===== src/rtl/alm_pkg.sv =====
// alm_pkg: shared definitions for the approximate logarithmic multiplier.
// Contents:
//   - ALM_MAXW / ALM_KW_MAX : largest supported operand width and its index width
//   - alm_kw()     : leading-one index width for a given operand width
//   - alm_frac_w() : fractional mantissa width (bits below the leading one)
//   - alm_lead_one(): index of the most significant set bit
//   - stage1_t / stage2_t : pipeline stage registers, sized for the widest
//     build; narrower builds zero-fill and ignore the upper bits.
package alm_pkg;

  localparam int ALM_MAXW   = 16;
  localparam int ALM_KW_MAX = 4;

  function automatic int alm_kw(input int width);
    return $clog2(width);
  endfunction

  function automatic int alm_frac_w(input int width);
    return width - 1;
  endfunction

  // Highest set bit wins because the loop runs upward; a zero input yields 0.
  function automatic logic [ALM_KW_MAX-1:0] alm_lead_one(input logic [ALM_MAXW-1:0] v);
    logic [ALM_KW_MAX-1:0] idx;
    idx = {ALM_KW_MAX{1'b0}};
    for (int i = 0; i < ALM_MAXW; i++) begin
      if (v[i]) begin
        idx = ALM_KW_MAX'(i);
      end
    end
    return idx;
  endfunction

  typedef struct packed {
    logic                valid;
    logic                sign;
    logic                zero;
    logic [ALM_MAXW-1:0] abs_a;
    logic [ALM_MAXW-1:0] abs_b;
  } stage1_t;

  typedef struct packed {
    logic                  valid;
    logic                  sign;
    logic                  zero;
    logic [ALM_KW_MAX-1:0] k1;
    logic [ALM_KW_MAX-1:0] k2;
    logic [ALM_MAXW-2:0]   x1_t;
    logic [ALM_MAXW-2:0]   x2_t;
  } stage2_t;

endpackage


===== src/rtl/alm_lod.sv =====
// alm_lod: leading-one detector, left-aligner and mantissa truncator for one
// unsigned operand magnitude.
// Parameters: WIDTH (operand width), TRUNC (fraction bits kept).
// Ports:
//   i_val  in  WIDTH        unsigned magnitude
//   o_k    out clog2(WIDTH) index of the leading one (0 for a zero input)
//   o_x_t  out TRUNC        top TRUNC bits of the fraction below the leading one
// Build option ALM_TRUNC_BIAS_EN: when defined, the LSB of o_x_t is forced to 1
// if any discarded fraction bit is set (sticky bias toward the true mean).
module alm_lod
  import alm_pkg::*;
#(
  parameter int WIDTH = 8,
  parameter int TRUNC = 4
) (
  input  logic [WIDTH-1:0]            i_val,
  output logic [alm_kw(WIDTH)-1:0]    o_k,
  output logic [TRUNC-1:0]            o_x_t
);

  localparam int KW   = alm_kw(WIDTH);
  localparam int FW   = alm_frac_w(WIDTH);
  localparam int DROP = FW - TRUNC;

  logic [ALM_KW_MAX-1:0] w_idx;
  logic [WIDTH-1:0]      w_aligned;
  logic [FW-1:0]         w_x;
  logic [TRUNC-1:0]      w_x_floor;
  logic                  w_unused;

  // Find the leading one and shift it up to the MSB so the fraction is left-aligned.
  always_comb begin
    w_idx     = alm_lead_one(ALM_MAXW'(i_val));
    w_aligned = i_val << (ALM_KW_MAX'(WIDTH - 1) - w_idx);
    w_x       = w_aligned[FW-1:0];
    w_x_floor = w_x[FW-1 -: TRUNC];
  end

  assign o_k = w_idx[KW-1:0];

  generate
    if (DROP > 0) begin : g_drop
`ifdef ALM_TRUNC_BIAS_EN
      logic w_sticky;
      assign w_sticky = |w_x[DROP-1:0];
      assign o_x_t    = w_x_floor | TRUNC'(w_sticky);
`else
      assign o_x_t = w_x_floor;
`endif
    end else begin : g_nodrop
      // Every fraction bit is kept, so there is nothing to bias.
      assign o_x_t = w_x_floor;
    end
  endgenerate

  // The implicit leading one and the dropped bits are intentionally not needed.
  assign w_unused = ^{w_aligned[WIDTH-1], w_idx, w_x};

endmodule


===== src/rtl/approx_log_mult_pipe.sv =====
// approx_log_mult_pipe: three-stage pipelined signed Mitchell approximate
// multiplier with truncated mantissas and valid/ready flow control.
// Parameters: WIDTH (4..16), TRUNC (1..WIDTH-1).
// Ports:
//   clk        in   rising-edge clock
//   rst_n      in   asynchronous active-low reset
//   in_valid   in   operand pair valid
//   in_ready   out  pair is accepted this cycle (combinational from out_valid/out_ready)
//   a, b       in   WIDTH-bit signed operands
//   out_valid  out  result valid (registered)
//   out_ready  in   downstream accepts result
//   result     out  2*WIDTH-bit signed approximate product (registered)
// Build option ALM_TRUNC_BIAS_EN: enables sticky truncation bias in alm_lod.
// Pipeline: stage 1 sign/abs/zero, stage 2 leading-one + truncation,
// stage 3 mantissa add, antilog shift, sign restore into the output register.
// A single advance signal moves every stage together; bubbles are kept.
module approx_log_mult_pipe
  import alm_pkg::*;
#(
  parameter int WIDTH = 8,
  parameter int TRUNC = 4
) (
  input  logic                 clk,
  input  logic                 rst_n,
  input  logic                 in_valid,
  output logic                 in_ready,
  input  logic [WIDTH-1:0]     a,
  input  logic [WIDTH-1:0]     b,
  output logic                 out_valid,
  input  logic                 out_ready,
  output logic [2*WIDTH-1:0]   result
);

  localparam int KW = alm_kw(WIDTH);
  localparam int PW = TRUNC + 2 * WIDTH + 1;

  localparam logic [WIDTH-1:0]   ONE_W  = {{(WIDTH-1){1'b0}}, 1'b1};
  localparam logic [KW:0]        ONE_K  = {{KW{1'b0}}, 1'b1};
  localparam logic [2*WIDTH-1:0] ONE_2W = {{(2*WIDTH-1){1'b0}}, 1'b1};

  stage1_t r_s1;
  stage2_t r_s2;
  logic    r_out_valid;
  logic [2*WIDTH-1:0] r_result;

  logic w_adv;
  logic [WIDTH-1:0]   w_abs_a;
  logic [WIDTH-1:0]   w_abs_b;
  logic [KW-1:0]      w_k1;
  logic [KW-1:0]      w_k2;
  logic [TRUNC-1:0]   w_x1_t;
  logic [TRUNC-1:0]   w_x2_t;
  logic [TRUNC:0]     w_f;
  logic [KW:0]        w_ks;
  logic [TRUNC:0]     w_mant;
  logic [KW:0]        w_sh;
  logic [PW-1:0]      w_prod;
  logic [2*WIDTH-1:0] w_mag;
  logic [2*WIDTH-1:0] w_res;
  logic               w_unused;

  assign w_adv     = !r_out_valid | out_ready;
  assign in_ready  = w_adv;
  assign out_valid = r_out_valid;
  assign result    = r_result;

  // Stage 1 combinational: magnitudes; the most negative value maps to 2^(WIDTH-1).
  always_comb begin
    w_abs_a = a[WIDTH-1] ? (~a + ONE_W) : a;
    w_abs_b = b[WIDTH-1] ? (~b + ONE_W) : b;
  end

  alm_lod #(.WIDTH(WIDTH), .TRUNC(TRUNC)) u_lod_a (
    .i_val (r_s1.abs_a[WIDTH-1:0]),
    .o_k   (w_k1),
    .o_x_t (w_x1_t)
  );

  alm_lod #(.WIDTH(WIDTH), .TRUNC(TRUNC)) u_lod_b (
    .i_val (r_s1.abs_b[WIDTH-1:0]),
    .o_k   (w_k2),
    .o_x_t (w_x2_t)
  );

  // Stage 3 combinational: add log mantissas, then antilog by shifting 1.f.
  always_comb begin
    w_f  = {1'b0, r_s2.x1_t[TRUNC-1:0]} + {1'b0, r_s2.x2_t[TRUNC-1:0]};
    w_ks = {1'b0, r_s2.k1[KW-1:0]} + {1'b0, r_s2.k2[KW-1:0]};
    if (w_f[TRUNC]) begin
      // Mantissa sum crossed 1.0: f already carries the implicit one, exponent +1.
      w_mant = w_f;
      w_sh   = w_ks + ONE_K;
    end else begin
      w_mant = {1'b1, w_f[TRUNC-1:0]};
      w_sh   = w_ks;
    end
    w_prod = PW'(w_mant) << w_sh;
    w_mag  = w_prod[TRUNC +: 2*WIDTH];
    if (r_s2.zero) begin
      w_res = {(2*WIDTH){1'b0}};
    end else if (r_s2.sign) begin
      w_res = ~w_mag + ONE_2W;
    end else begin
      w_res = w_mag;
    end
  end

  // Pipeline registers: every stage moves only on the shared advance signal.
  always_ff @(posedge clk or negedge rst_n) begin
    if (!rst_n) begin
      r_s1        <= '0;
      r_s2        <= '0;
      r_out_valid <= 1'b0;
      r_result    <= {(2*WIDTH){1'b0}};
    end else if (w_adv) begin
      r_s1.valid  <= in_valid;
      r_s1.sign   <= a[WIDTH-1] ^ b[WIDTH-1];
      r_s1.zero   <= (a == {WIDTH{1'b0}}) | (b == {WIDTH{1'b0}});
      r_s1.abs_a  <= ALM_MAXW'(w_abs_a);
      r_s1.abs_b  <= ALM_MAXW'(w_abs_b);

      r_s2.valid  <= r_s1.valid;
      r_s2.sign   <= r_s1.sign;
      r_s2.zero   <= r_s1.zero;
      r_s2.k1     <= ALM_KW_MAX'(w_k1);
      r_s2.k2     <= ALM_KW_MAX'(w_k2);
      r_s2.x1_t   <= (ALM_MAXW-1)'(w_x1_t);
      r_s2.x2_t   <= (ALM_MAXW-1)'(w_x2_t);

      r_out_valid <= r_s2.valid;
      r_result    <= r_s2.valid ? w_res : {(2*WIDTH){1'b0}};
    end else begin
      r_out_valid <= r_out_valid;
      r_result    <= r_result;
    end
  end

  // Upper struct bits (unused below 16-bit builds) and the shifted-out product bits.
  assign w_unused = ^{r_s1.abs_a, r_s1.abs_b, r_s2.k1, r_s2.k2, r_s2.x1_t, r_s2.x2_t, w_prod};

endmodule


===== config.mk =====
export PLATFORM = asap7
export DESIGN_NAME = approx_log_mult_pipe
export DESIGN_NICKNAME = d
export VERILOG_FILES = /design/src/rtl/alm_pkg.sv /design/src/rtl/alm_lod.sv /design/src/rtl/approx_log_mult_pipe.sv
export SDC_FILE = /design/constraint.sdc
export NUM_CORES = 1
export LEC_CHECK = 0
export ABC_CLOCK_PERIOD_IN_PS = 790
export BUFFER_PORTS_ARGS = -buffer_cell BUFx2_ASAP7_75t_R
export CORE_UTILIZATION = 65
export CORNER = BC
export CTS_BUF_LIST = BUFx4_ASAP7_75t_R BUFx8_ASAP7_75t_R
export CTS_CLUSTER_SIZE = 20
export DETAILED_ROUTE_END_ITERATION = 6
export PLACE_DENSITY = 0.91
export REMOVE_ABC_BUFFERS = 1
export SYNTH_ARGS = -nofsm -noshare
export SYNTH_HDL_FRONTEND = slang
export SYNTH_SLANG_ARGS = --single-unit

===== constraint.sdc =====
# times in ps, capacitances in fF
create_clock -name clk -period 790 [get_ports clk]
set_clock_uncertainty 20 [all_clocks]
set_input_delay 79 -clock clk [delete_from_list [all_inputs] [get_ports clk]]
set_output_delay 79 -clock clk [all_outputs]
set_load 2 [all_outputs]

# Word level (Yosys, flattened, before mapping)
# Cells that the tools add are included.
# classes
n_shift	3
bitwise_logic	6
addsub	8
mux	20
n_reduce_logical	3
# op_table
cell	n
2-to-1 mux 16 bit	3
2-to-1 mux 3 bit	8
<< shifter 5 x 4 -> 20 bit	1
adder 16 x 1 -> 16 bit, second input constant	1
adder 8 x 1 -> 8 bit, second input constant	2
zero test 8 bit	2
2-to-1 mux 8 bit	2
NOT 16 bit	1
NOT 8 bit	2
<< shifter 8 x 4 -> 7 bit	2
2-to-1 mux 2 bit	4
subtractor 3 x 3 -> 4 bit, first input constant	2
adder 4 x 4 -> 5 bit	1
adder 3 x 3 -> 4 bit	1
adder 4 x 1 -> 4 bit, second input constant	1
2-to-1 mux 4 bit	1
2-to-1 mux 1 bit	2
OR 1 bit	2
zero test 1 bit	1
XOR 1 bit	1
# word_totals
register_bits	53

# Depth between registers and ports, before layout
# Gate-level depths: netlist of run 1.
# logic_depth
depth_word	9
depth_mapped	14
mapped_depth_nobuf	12

# Hierarchy
# Synthesis of run 1 repeated with hierarchy kept, for this count alone.
# hier_totals
hier_cells	489
area_unflattened_um2	64.852
# modules_own_cells
module	area_each_um2	cells_per_inst	seq_area_each_um2	n_inst
approx_log_mult_pipe	56.395	405	20.091	1
alm_lod	4.228	42	0.000	2

# Worst setup path after synthesis of run 1
# OpenSTA, ideal clock, no wires.
# synth_timing
kind	reg-to-reg
startpoint	register r_s2[30] in the netlist's numbering
endpoint	register r_result[10], in the netlist result[10]
stages_incl_launch_ff	13
synth_period_minus_slack_ps	395.1
setup_time_ps	5.6
path_buffers	1
arrival_time_ps	369.5
setup_slack_ps	394.9
path_cell_list	DFFASRHQNx1 NOR2x1 FAx1 FAx1 OA21x2 AO32x2 AO21x1 OA211x2 OR3x1 BUFx6f OR3x2 OA211x2 OR3x2
# synth_between
elab_chain_cells	9
# synth_lines
item	line	text
from (decl)	approx_log_mult_pipe.sv:42	stage2_t r_s2;
adder 3 x 3 -> 4 bit (*)	approx_log_mult_pipe.sv:88	w_ks = {1'b0, r_s2.k1[KW-1:0]} + {1'b0, r_s2.k2[KW-1:0]};
adder 4 x 1 -> 4 bit	approx_log_mult_pipe.sv:92	w_sh = w_ks + ONE_K;
2-to-1 mux 4 bit (*)	approx_log_mult_pipe.sv:89	if (w_f[TRUNC]) begin
<< shifter 5 x 4 -> 20 bit (*)	approx_log_mult_pipe.sv:97	w_prod = PW'(w_mant) << w_sh;
NOT 16 bit	approx_log_mult_pipe.sv:102	w_res = ~w_mag + ONE_2W;
adder 16 x 1 -> 16 bit	approx_log_mult_pipe.sv:102	
2-to-1 mux 16 bit (*)	approx_log_mult_pipe.sv:101	end else if (r_s2.sign) begin
2-to-1 mux 16 bit (*)	approx_log_mult_pipe.sv:99	if (r_s2.zero) begin
2-to-1 mux 16 bit (*)	approx_log_mult_pipe.sv:131	r_result <= r_s2.valid ? w_res : {(2*WIDTH){1'b0}};
to (signal assigned)	approx_log_mult_pipe.sv:114	r_result <= {(2*WIDTH){1'b0}};
to (signal assigned)	approx_log_mult_pipe.sv:131	
to (signal assigned)	approx_log_mult_pipe.sv:134	r_result <= r_result;
to (decl)	approx_log_mult_pipe.sv:44	logic [2*WIDTH-1:0] r_result;
# Mark *: on every way between the ends. The rest lies on a longest branch, timed or not.
# A chain may end at the register's enable or synchronous reset.

# Worst setup path in the final report of run 1
# layout_timing
startpoint	register r_s2[30] in the netlist's numbering
endpoint	register r_result[14], in the netlist result[14]
# The elaborated chain is that of the path after synthesis.

==> results.toml, run 1 <==
[timing]
drv_slew = 0
setup_viol = 0
slew_headroom_pct = 13.3
rsz0062_at_grt = "false"
max_freq_mhz = 1790
setup_ws_ps = 233
finalCriticalPeriod_ps = 557
hold_viol = 0
final_min_period_over_clock_period_pct = 70.5
setup_tns_ps = 0
worst_pin_slew_ps = 277

[hold_path]
hold_end = "r_s2[16]"
hp-class = "reg -> reg"
hp-start = "r_s2[16]"
hold_path_depth = 1

[grt]
grt_usage_pct = 9.61
m3_usage_pct = 22.2
grt_pass1_wl_microns = 1790
grt_max_degree = 54
grt_overflow = 0
grt_pass1_vias = 4070
grt_util_m4_pct = 2.02
busiest_layer = "M3"
grt_use_m2_pct = 20.0

[floorplanning]
die_y_microns = 11.8
io_pins = 38
rows = 35
die_width_microns = 11.8
die_area_sq_um = 138
initial_utilization_pct = 67.3
core-area_sq_um = 91.9

[logic_synthesis]
ys_async_sr_fraction_pct = 100
syn_area_per_cell_sq_um = 0.132
yosys_register_bits = 53
syn_inst = 468
synthAdderAreaFrac_pct = 1.96
synth-simple-area-share_pct = 22.1
synth_compound_area_share_pct = 29.5
ys_seq_area_share_pct = 32.5
synthFlopType = "DFFASRHQNx1"
syn-cell-area_sq_um = 61.8
synthXorXnorAreaFrac_pct = 6.79
yosysWarnings = 1
yosysUniqueCellTypes = 43
synth_comb_area_leader = "compound AO/OA/AOI/OAI gates"

[drt]
wl_microns = 1050
avgViaCountPerCell = 7.36
wl_per_cell_microns = 1.72
drtIter0Drc = 158
vias = 4473
route.detailed.drc = 0
ant_nets = 0
dr.pass1.iters = 4

[clock_tree]
htreeDepth = 2
clock_latency_ps = 46
clkSlewWorstSetupHoldPaths_ps = 23
cts_resized = 0
cts_setup_buffers = 0
ctsRootBufferMaster = "BUFx4"
clock-sinks = 53
cts_hold_buf = 0
cts-buffers-inserted = 5
cts_buffer_depth = 2
cts_tree = "done"

[placed_design]
port_buffers = 37
dpl_worst_slack_ps = 235
gp_congestion = 0.577
dp.final_hpwl_microns = 791

[worst_setup_path]
critPathTopFamily = "adder cells"
worstPathMaxFanout = 16
r2r_cells = 11
worstPathArrival_ps = 580
r2r-start = "r_s2[30]"
slowest_delay_ps = 177
slowest_stage = "FAx1"
timing.rr.end = "result[14]"
critPathLaunchType = "flop"
path_buf_inv = 1
r2r_slack_ps = 233
critPathKind = "reg -> reg"
path_cells = "NOR2x1 > FAx1 > INVx1 > AND2x2 > AO22x2 > AO211x2 > OA211x2 > OR3x1 > OR3x2 > OA211x2 > OR3x2"
endpoint_kind = "flop"
required_ps = 813

[cells_and_area]
drive_above_1_share_pct = 33.1
syn_to_final_growth_pct = 9.22
final_cell_mix = "53 x DFFASRHQNx1, 53 x TIEHIx1, 45 x INVx1, 45 x AO21x1, 37 x BUFx2"
regArea_sq_um = 20.1
n_fill_cell = 420
n_antenna_cell = 0
fin_nets = 561
multi_input_area_sq_um = 37.3

[run_status]
outcome = "complete, no violations"

[job]
cap_violations = 0
## routing by layer
metal,vias up,routed length (microns)
M2,2464,352
M5,0,21
M6,0,0
M7,-,0
M4,30,89
M1,1720,-
M3,259,580
## worst max path at each step
stage,from,to,depth (start not counted)
finish,r_s2[30],result[14],11
detailed placement,r_s2[30],result[14],10
CTS,r_s2[30],result[14],10
floorplan,r_s2[30],result[10],11
global route,r_s2[30],result[12],11
global placement,r_s2[30],result[14],10
## synth_stat cells, drive strengths merged, types with 12 or more instances
| cell | count | area, sq um |
|---|---|---|
| DFFASRHQN | 53 | 20.1 |
| AO21 | 45 | 3.94 |
| INV | 45 | 1.97 |
| AND2 | 31 | 2.71 |
| OA21 | 30 | 3.06 |
| NAND2 | 29 | 2.54 |
| OR3 | 29 | 2.58 |
| BUF | 28 | 2.43 |
| NOR2 | 24 | 2.10 |
| OA211 | 17 | 1.98 |
| XNOR2 | 15 | 2.43 |
| AO32 | 12 | 1.41 |
## worst reg2reg max path, stage delays in order (launching register included)
cell	delay (ps)
DFFASRHQNx1	59
NOR2x1	19
FAx1	178
INVx1	58
AND2x2	31
AO22x2	22
AO211x2	19
OA211x2	29
OR3x1	37
OR3x2	38
OA211x2	25
OR3x2	23
## stage by stage
step	hold slack [ps]	instance area, sq um	instances	util [%]
after floorplan	17.2	61.7	492	-
after global placement	18.5	66.5	600	72.4
after detailed placement	18.9	66.5	600	72.4
after CTS	19.0	67.5	608	73.5
after global routing	20.2	67.5	608	73.5
final	19.0	67.5	608	73.5
## registers in the layout, summed over array words and instances, names as in the netlist
signal and count:
result 16, out_valid 1, r_s1 19, r_s2 17
## area by class of cell
cell class,instances,area share [%]
Clock buffer,5,0.755
Timing Repair Buffer,38,4.12
Multi-Input combinational cell,341,55.2
Tap cell,70,3.02
Sequential cell,53,29.7
Clock inverter,3,0.777
Tie cell,53,3.43
Inverter,45,2.91
## logic make-up after synthesis
kind of cell / count (synthesis)
fa+ha+maj: 7
buf+inv: 73
xor+xnor: 26
flops: 53
compound gates: 159
other cells: 1
simple gates: 149
Power of run 1 is not shown: default switching activity piles up to over one toggle a cycle in this logic, so the estimate is an artifact.
==> inputs of run 2 (changes only) <==
- ABC_CLOCK_PERIOD_IN_PS: 790 -> 520
- CORE_UTILIZATION: 65 -> 62
- PLACE_DENSITY: 0.91 -> 0.88
- clock period: 790 -> 520 ps (I/O delays scaled with it)
==> results.toml, run 2 (same netlist as run 1, synthesis figures left out) <==
[floorplanning]
core-area_sq_um = 96.6
rows = 36
die_area_sq_um = 144
io_pins = 38
die_y_microns = 12.0
die_width_microns = 12.0
initial_utilization_pct = 64.0

[run_status]
outcome = "complete, no violations"

[worst_setup_path]
critPathLaunchType = "flop"
critPathKind = "reg -> reg"
required_ps = 542
worstPathMaxFanout = 7
worstPathArrival_ps = 464
endpoint_kind = "flop"

[cells_and_area]
n_fill_cell = 503
syn_to_final_growth_pct = 10.1
fin_nets = 567
largest-register = "r_s1"
post-route-util_pct = 70.5
drive_above_1_share_pct = 33.8
largest_reg_flops = 19
final_cell_mix = "53 x DFFASRHQNx1, 53 x TIEHIx1, 45 x INVx1, 45 x AO21x1, 40 x BUFx2"
n_antenna_cell = 0

[placed_design]
port_buffers = 37
gp_congestion = 0.550
dp.final_hpwl_microns = 834

[timing]
drv_slew = 0
finalCriticalPeriod_ps = 442
final_min_period_over_clock_period_pct = 85.1
slew_headroom_pct = 39.1
rsz0062_at_grt = "false"
hold_viol = 0
max_freq_mhz = 2260
setup_viol = 0
worst_pin_slew_ps = 195
setup_tns_ps = 0

[hold_path]
hp-class = "in -> reg"

[clock_tree]
htreeDepth = 2
cts_buffer_depth = 2
cts_hold_buf = 1
ctsRootBufferMaster = "BUFx4"
cts_setup_buffers = 0
cts_resized = 0
cts_tree = "done"
cts-buffers-inserted = 5
clock-sinks = 53
clock_latency_ps = 45
clkSlewWorstSetupHoldPaths_ps = 24

[drt]
wl_microns = 1110
wl_m3_microns = 633
drtIter0Drc = 166
wl_per_cell_microns = 1.80
avgViaCountPerCell = 7.32
vias = 4511
wl_m4_microns = 100
dr.pass1.iters = 4
wl_m2_microns = 359
ant_nets = 0
route.detailed.drc = 0

[job]
cap_violations = 0

[grt]
grt_max_degree = 54
grt_pass1_vias = 4221
grt_pass1_wl_microns = 1880
grt_overflow = 0
grt_usage_pct = 9.47
-- run 2: cell type report --
| type | count | area (sq um) | share of cell area, % |
|---|---|---|---|
| clock buffer | 5 | 0.510 | 0.749 |
| clock inverter | 3 | 0.525 | 0.771 |
| inverter | 45 | 1.97 | 2.89 |
| multi-input combinational | 341 | 37.3 | 54.8 |
| sequential | 53 | 20.1 | 29.5 |
| tap | 72 | 2.10 | 3.08 |
| tie | 53 | 2.32 | 3.40 |
| timing repair buffer | 44 | 3.27 | 4.80 |
-- run 2: path summary, 6_finish.rpt --
kind,depth (start not counted),slack (ps),endpoint,start
min in group asynchronous,1,11,r_s1[17],rst_n
max in group asynchronous,1,422,result[3],rst_n
worst max register to register,12,78,result[14],r_s2[0]
worst max-delay path,12,78,result[14],r_s2[0]
worst min-delay path,3,5,r_s1[7],b[6]
worst min register to register,1,19,r_s2[16],r_s2[16]
-- run 2: per-layer routing --
metal / track usage [%] / vias up / share of wire [%]
M4: 2.25 / 23 / 9.0
M7: 0 / - / 0
M1: - / 1729 / -
M2: 19.8 / 2503 / 32
M5: 1.35 / 0 / 1.3
M6: 0 / 0 / 0
M3: 22.0 / 256 / 57
-- run 2: per-stage QoR --
step	instances	setup slack (ps)	hold slack, ps	instance area, sq um
after CTS	614	81.9	0.162	67.9
after global placement	605	96.1	18.5	66.8
after global routing	616	68.7	3.21	68.1
final	616	77.7	4.74	68.1
after detailed placement	605	85.6	18.6	66.8
after floorplan	492	7.21	15.1	61.7
-- run 2: worst max-delay path, stage by stage (launching register included) --
cell and delay [ps]:
DFFASRHQNx1 53, NOR2x1 16, FAx1 57, FAx1 36, XNOR2x1 20, XNOR2x2 32, OR3x1 20, OA211x2 30
OA211x2 27, OR3x1 38, OR3x2 39, OA211x2 24, OR3x2 22
Power of run 2 is left out for the same reason.
==> inputs of run 3 (changes only) <==
- SYNTH_HIERARCHICAL: default -> 1
- SYNTH_MINIMUM_KEEP_SIZE: default -> 0
==> results.toml, run 3 <==
[run_status]
outcome = "complete, no violations"

[logic_synthesis]
synth_top_area_cell = "DFFASRHQNx1"
synthTopCellsByArea = "DFFASRHQNx1 31%, AO21x1 7.6%, AND2x2 4.9%"
ys_async_sr_fraction_pct = 100
syn-cell-area_sq_um = 64.9
synth_top_area_share_pct = 31.0
yosysMostFrequentCell = "AO21x1"
yosysUniqueCellTypes = 50
synthFlopType = "DFFASRHQNx1"
syn_inst = 489
ys_seq_area_share_pct = 31.0
synth_common_cells = "56 x AO21x1, 54 x INVx1, 53 x DFFASRHQNx1"
yosys_register_bits = 53
syn_area_per_cell_sq_um = 0.133
yosysWarnings = 34

[drt]
vias = 4603
route.detailed.drc = 0
avgViaCountPerCell = 7.21
dr.pass1.iters = 4
wl_microns = 1110
wl_per_cell_microns = 1.73
drtIter0Drc = 176
ant_nets = 0

[worst_setup_path]
critPathLaunchType = "flop"
worstPathArrival_ps = 490
slowest_delay_ps = 81
critPathTopFamily = "simple AND/OR/NAND/NOR gates"
endpoint_kind = "flop"
cpMostUsedCell = "FAx1"
slowest_stage = "FAx1"
required_ps = 534
worstPathMaxFanout = 7
path_cells = "NOR2x1 > FAx1 > FAx1 > INVx1 > AND3x1 > NOR3x1 > AOI21x1 > AND4x2 > AND4x1 > AO211x2 > AO32x2"
critPathKind = "reg -> reg"
path_buf_inv = 1

[cells_and_area]
syn_to_final_growth_pct = 8.81
final_common_cell = "AO21x1"
n_antenna_cell = 0
final_cell_mix = "56 x AO21x1, 53 x INVx1, 53 x DFFASRHQNx1, 53 x TIEHIx1, 40 x BUFx2"
design_area_sq_um = 70.6
post-route-util_pct = 69.6
largest-register = "r_s1"
fin_nets = 587
largest_reg_flops = 19
instances_no_fill = 638
drive_above_1_share_pct = 33.3

[placed_design]
dpl_cell_area_sq_um = 69.1
dp.final_hpwl_microns = 850
dp_cells = 625
port_buffers = 37
gp_congestion = 0.576

[timing]
rsz0062_at_grt = "false"
slew_headroom_pct = 40.9
hold_viol = 0
final_min_period_over_clock_period_pct = 91.6
finalCriticalPeriod_ps = 476
worst_pin_slew_ps = 189
setup_tns_ps = 0
setup_viol = 0
drv_slew = 0
max_freq_mhz = 2100

[grt]
grt_usage_pct = 9.20
grt_overflow = 0
grt_pass1_vias = 4305
grt_max_degree = 54
grt_pass1_wl_microns = 1880

[clock_tree]
clkSlewWorstSetupHoldPaths_ps = 24
htreeDepth = 2
cts-buffers-inserted = 5
clock-sinks = 53
ctsRootBufferMaster = "BUFx4"
clock_latency_ps = 46
cts_buffer_depth = 2
cts_tree = "done"

[floorplanning]
io_pins = 38
rows = 37
die_width_microns = 12.2
die_area_sq_um = 150
core-area_sq_um = 101
initial_utilization_pct = 63.9
die_y_microns = 12.2

[hold_path]
hp-class = "in -> reg"

[job]
cap_violations = 0
-- run 3: cell count changes in the layout (fill, tap and decap cells not counted), moves of 5 or more --
cell	change
AND2x2	+5
INVx1	+8
AND3x1	+11
OA21x2	-11
NAND2x1	-13
AO21x1	+11
AND4x1	-5
XNOR2x2	+6
INVx2	+5
OA211x2	-10
AO31x2	+5
-- run 3: worst paths after layout --
kind                             from         end  depth (start not counted)  slack (ps)
max                           r_s2[0]  result[15]                         11          44
min                              a[6]    r_s1[23]                          3           5
max reg2reg                   r_s2[0]  result[15]                         11          44
min reg2reg                result[10]  result[10]                          1          19
max in group asynchronous       rst_n    r_s2[32]                          1         423
min in group asynchronous       rst_n  result[14]                          1           7
-- run 3: cell type report --
cell class,count,area [sq um]
Fill cell,491,30.9
Tap cell,74,2.16
Inverter,60,2.78
Multi-Input combinational cell,345,38.8
Clock buffer,5,0.510
Sequential cell,53,20.1
Tie cell,53,2.32
Timing Repair Buffer,45,3.35
Clock inverter,3,0.525
-- run 3: worst reg2reg max path, stage delays in order, from the launching register on --
cell,delay (ps)
DFFASRHQNx1,54
NOR2x1,17
FAx1,58
FAx1,82
INVx1,24
AND3x1,26
NOR3x1,28
AOI21x1,25
AND4x2,38
AND4x1,44
AO211x2,30
AO32x2,20
-- run 3: logic make-up (layout without fill, tap and decap cells) --
group | Yosys count | count (layout) | share of synthesized area [%]
AOI/OAI and AO/OA | 159 | 159 | 29.2
xor gates and xnor gates | 30 | 30 | 7.42
adders and majority gates | 6 | 6 | 1.66
buffers and inverters | 90 | 113 | 9.08
DFF | 53 | 53 | 31.0
other | 1 | 53 | 0.0674
and+or+nand+nor | 150 | 150 | 21.5
-- run 3: timing repair --
item / CTS / global route
endpoints found under the setup margin: 1 / 0
gates resized for setup: 0 / 0
hold buffers: 1 / 2
setup buffers: 2 / 0
endpoints found under the hold margin: 1 / 2
-- run 3: metrics by stage --
stage	hold slack (ps)	worst slack (ps)
2_1_floorplan	15.1	-59.3
3_3_place_gp	18.2	13.9
3_5_place_dp	18.4	-2.84
4_1_cts	0.651	47.0
5_1_grt	3.01	26.5
6_report	4.61	43.8
-- run 3: metal layers --
layer	routed length [microns]	GRT usage [%]	share of wire, %
M6	0	0	0
M2	387	19.0	35
M7	0	0	0
M5	20	1.80	1.8
M3	606	21.3	55
M4	92	2.17	8.3
Power of run 3 is left out for the same reason.
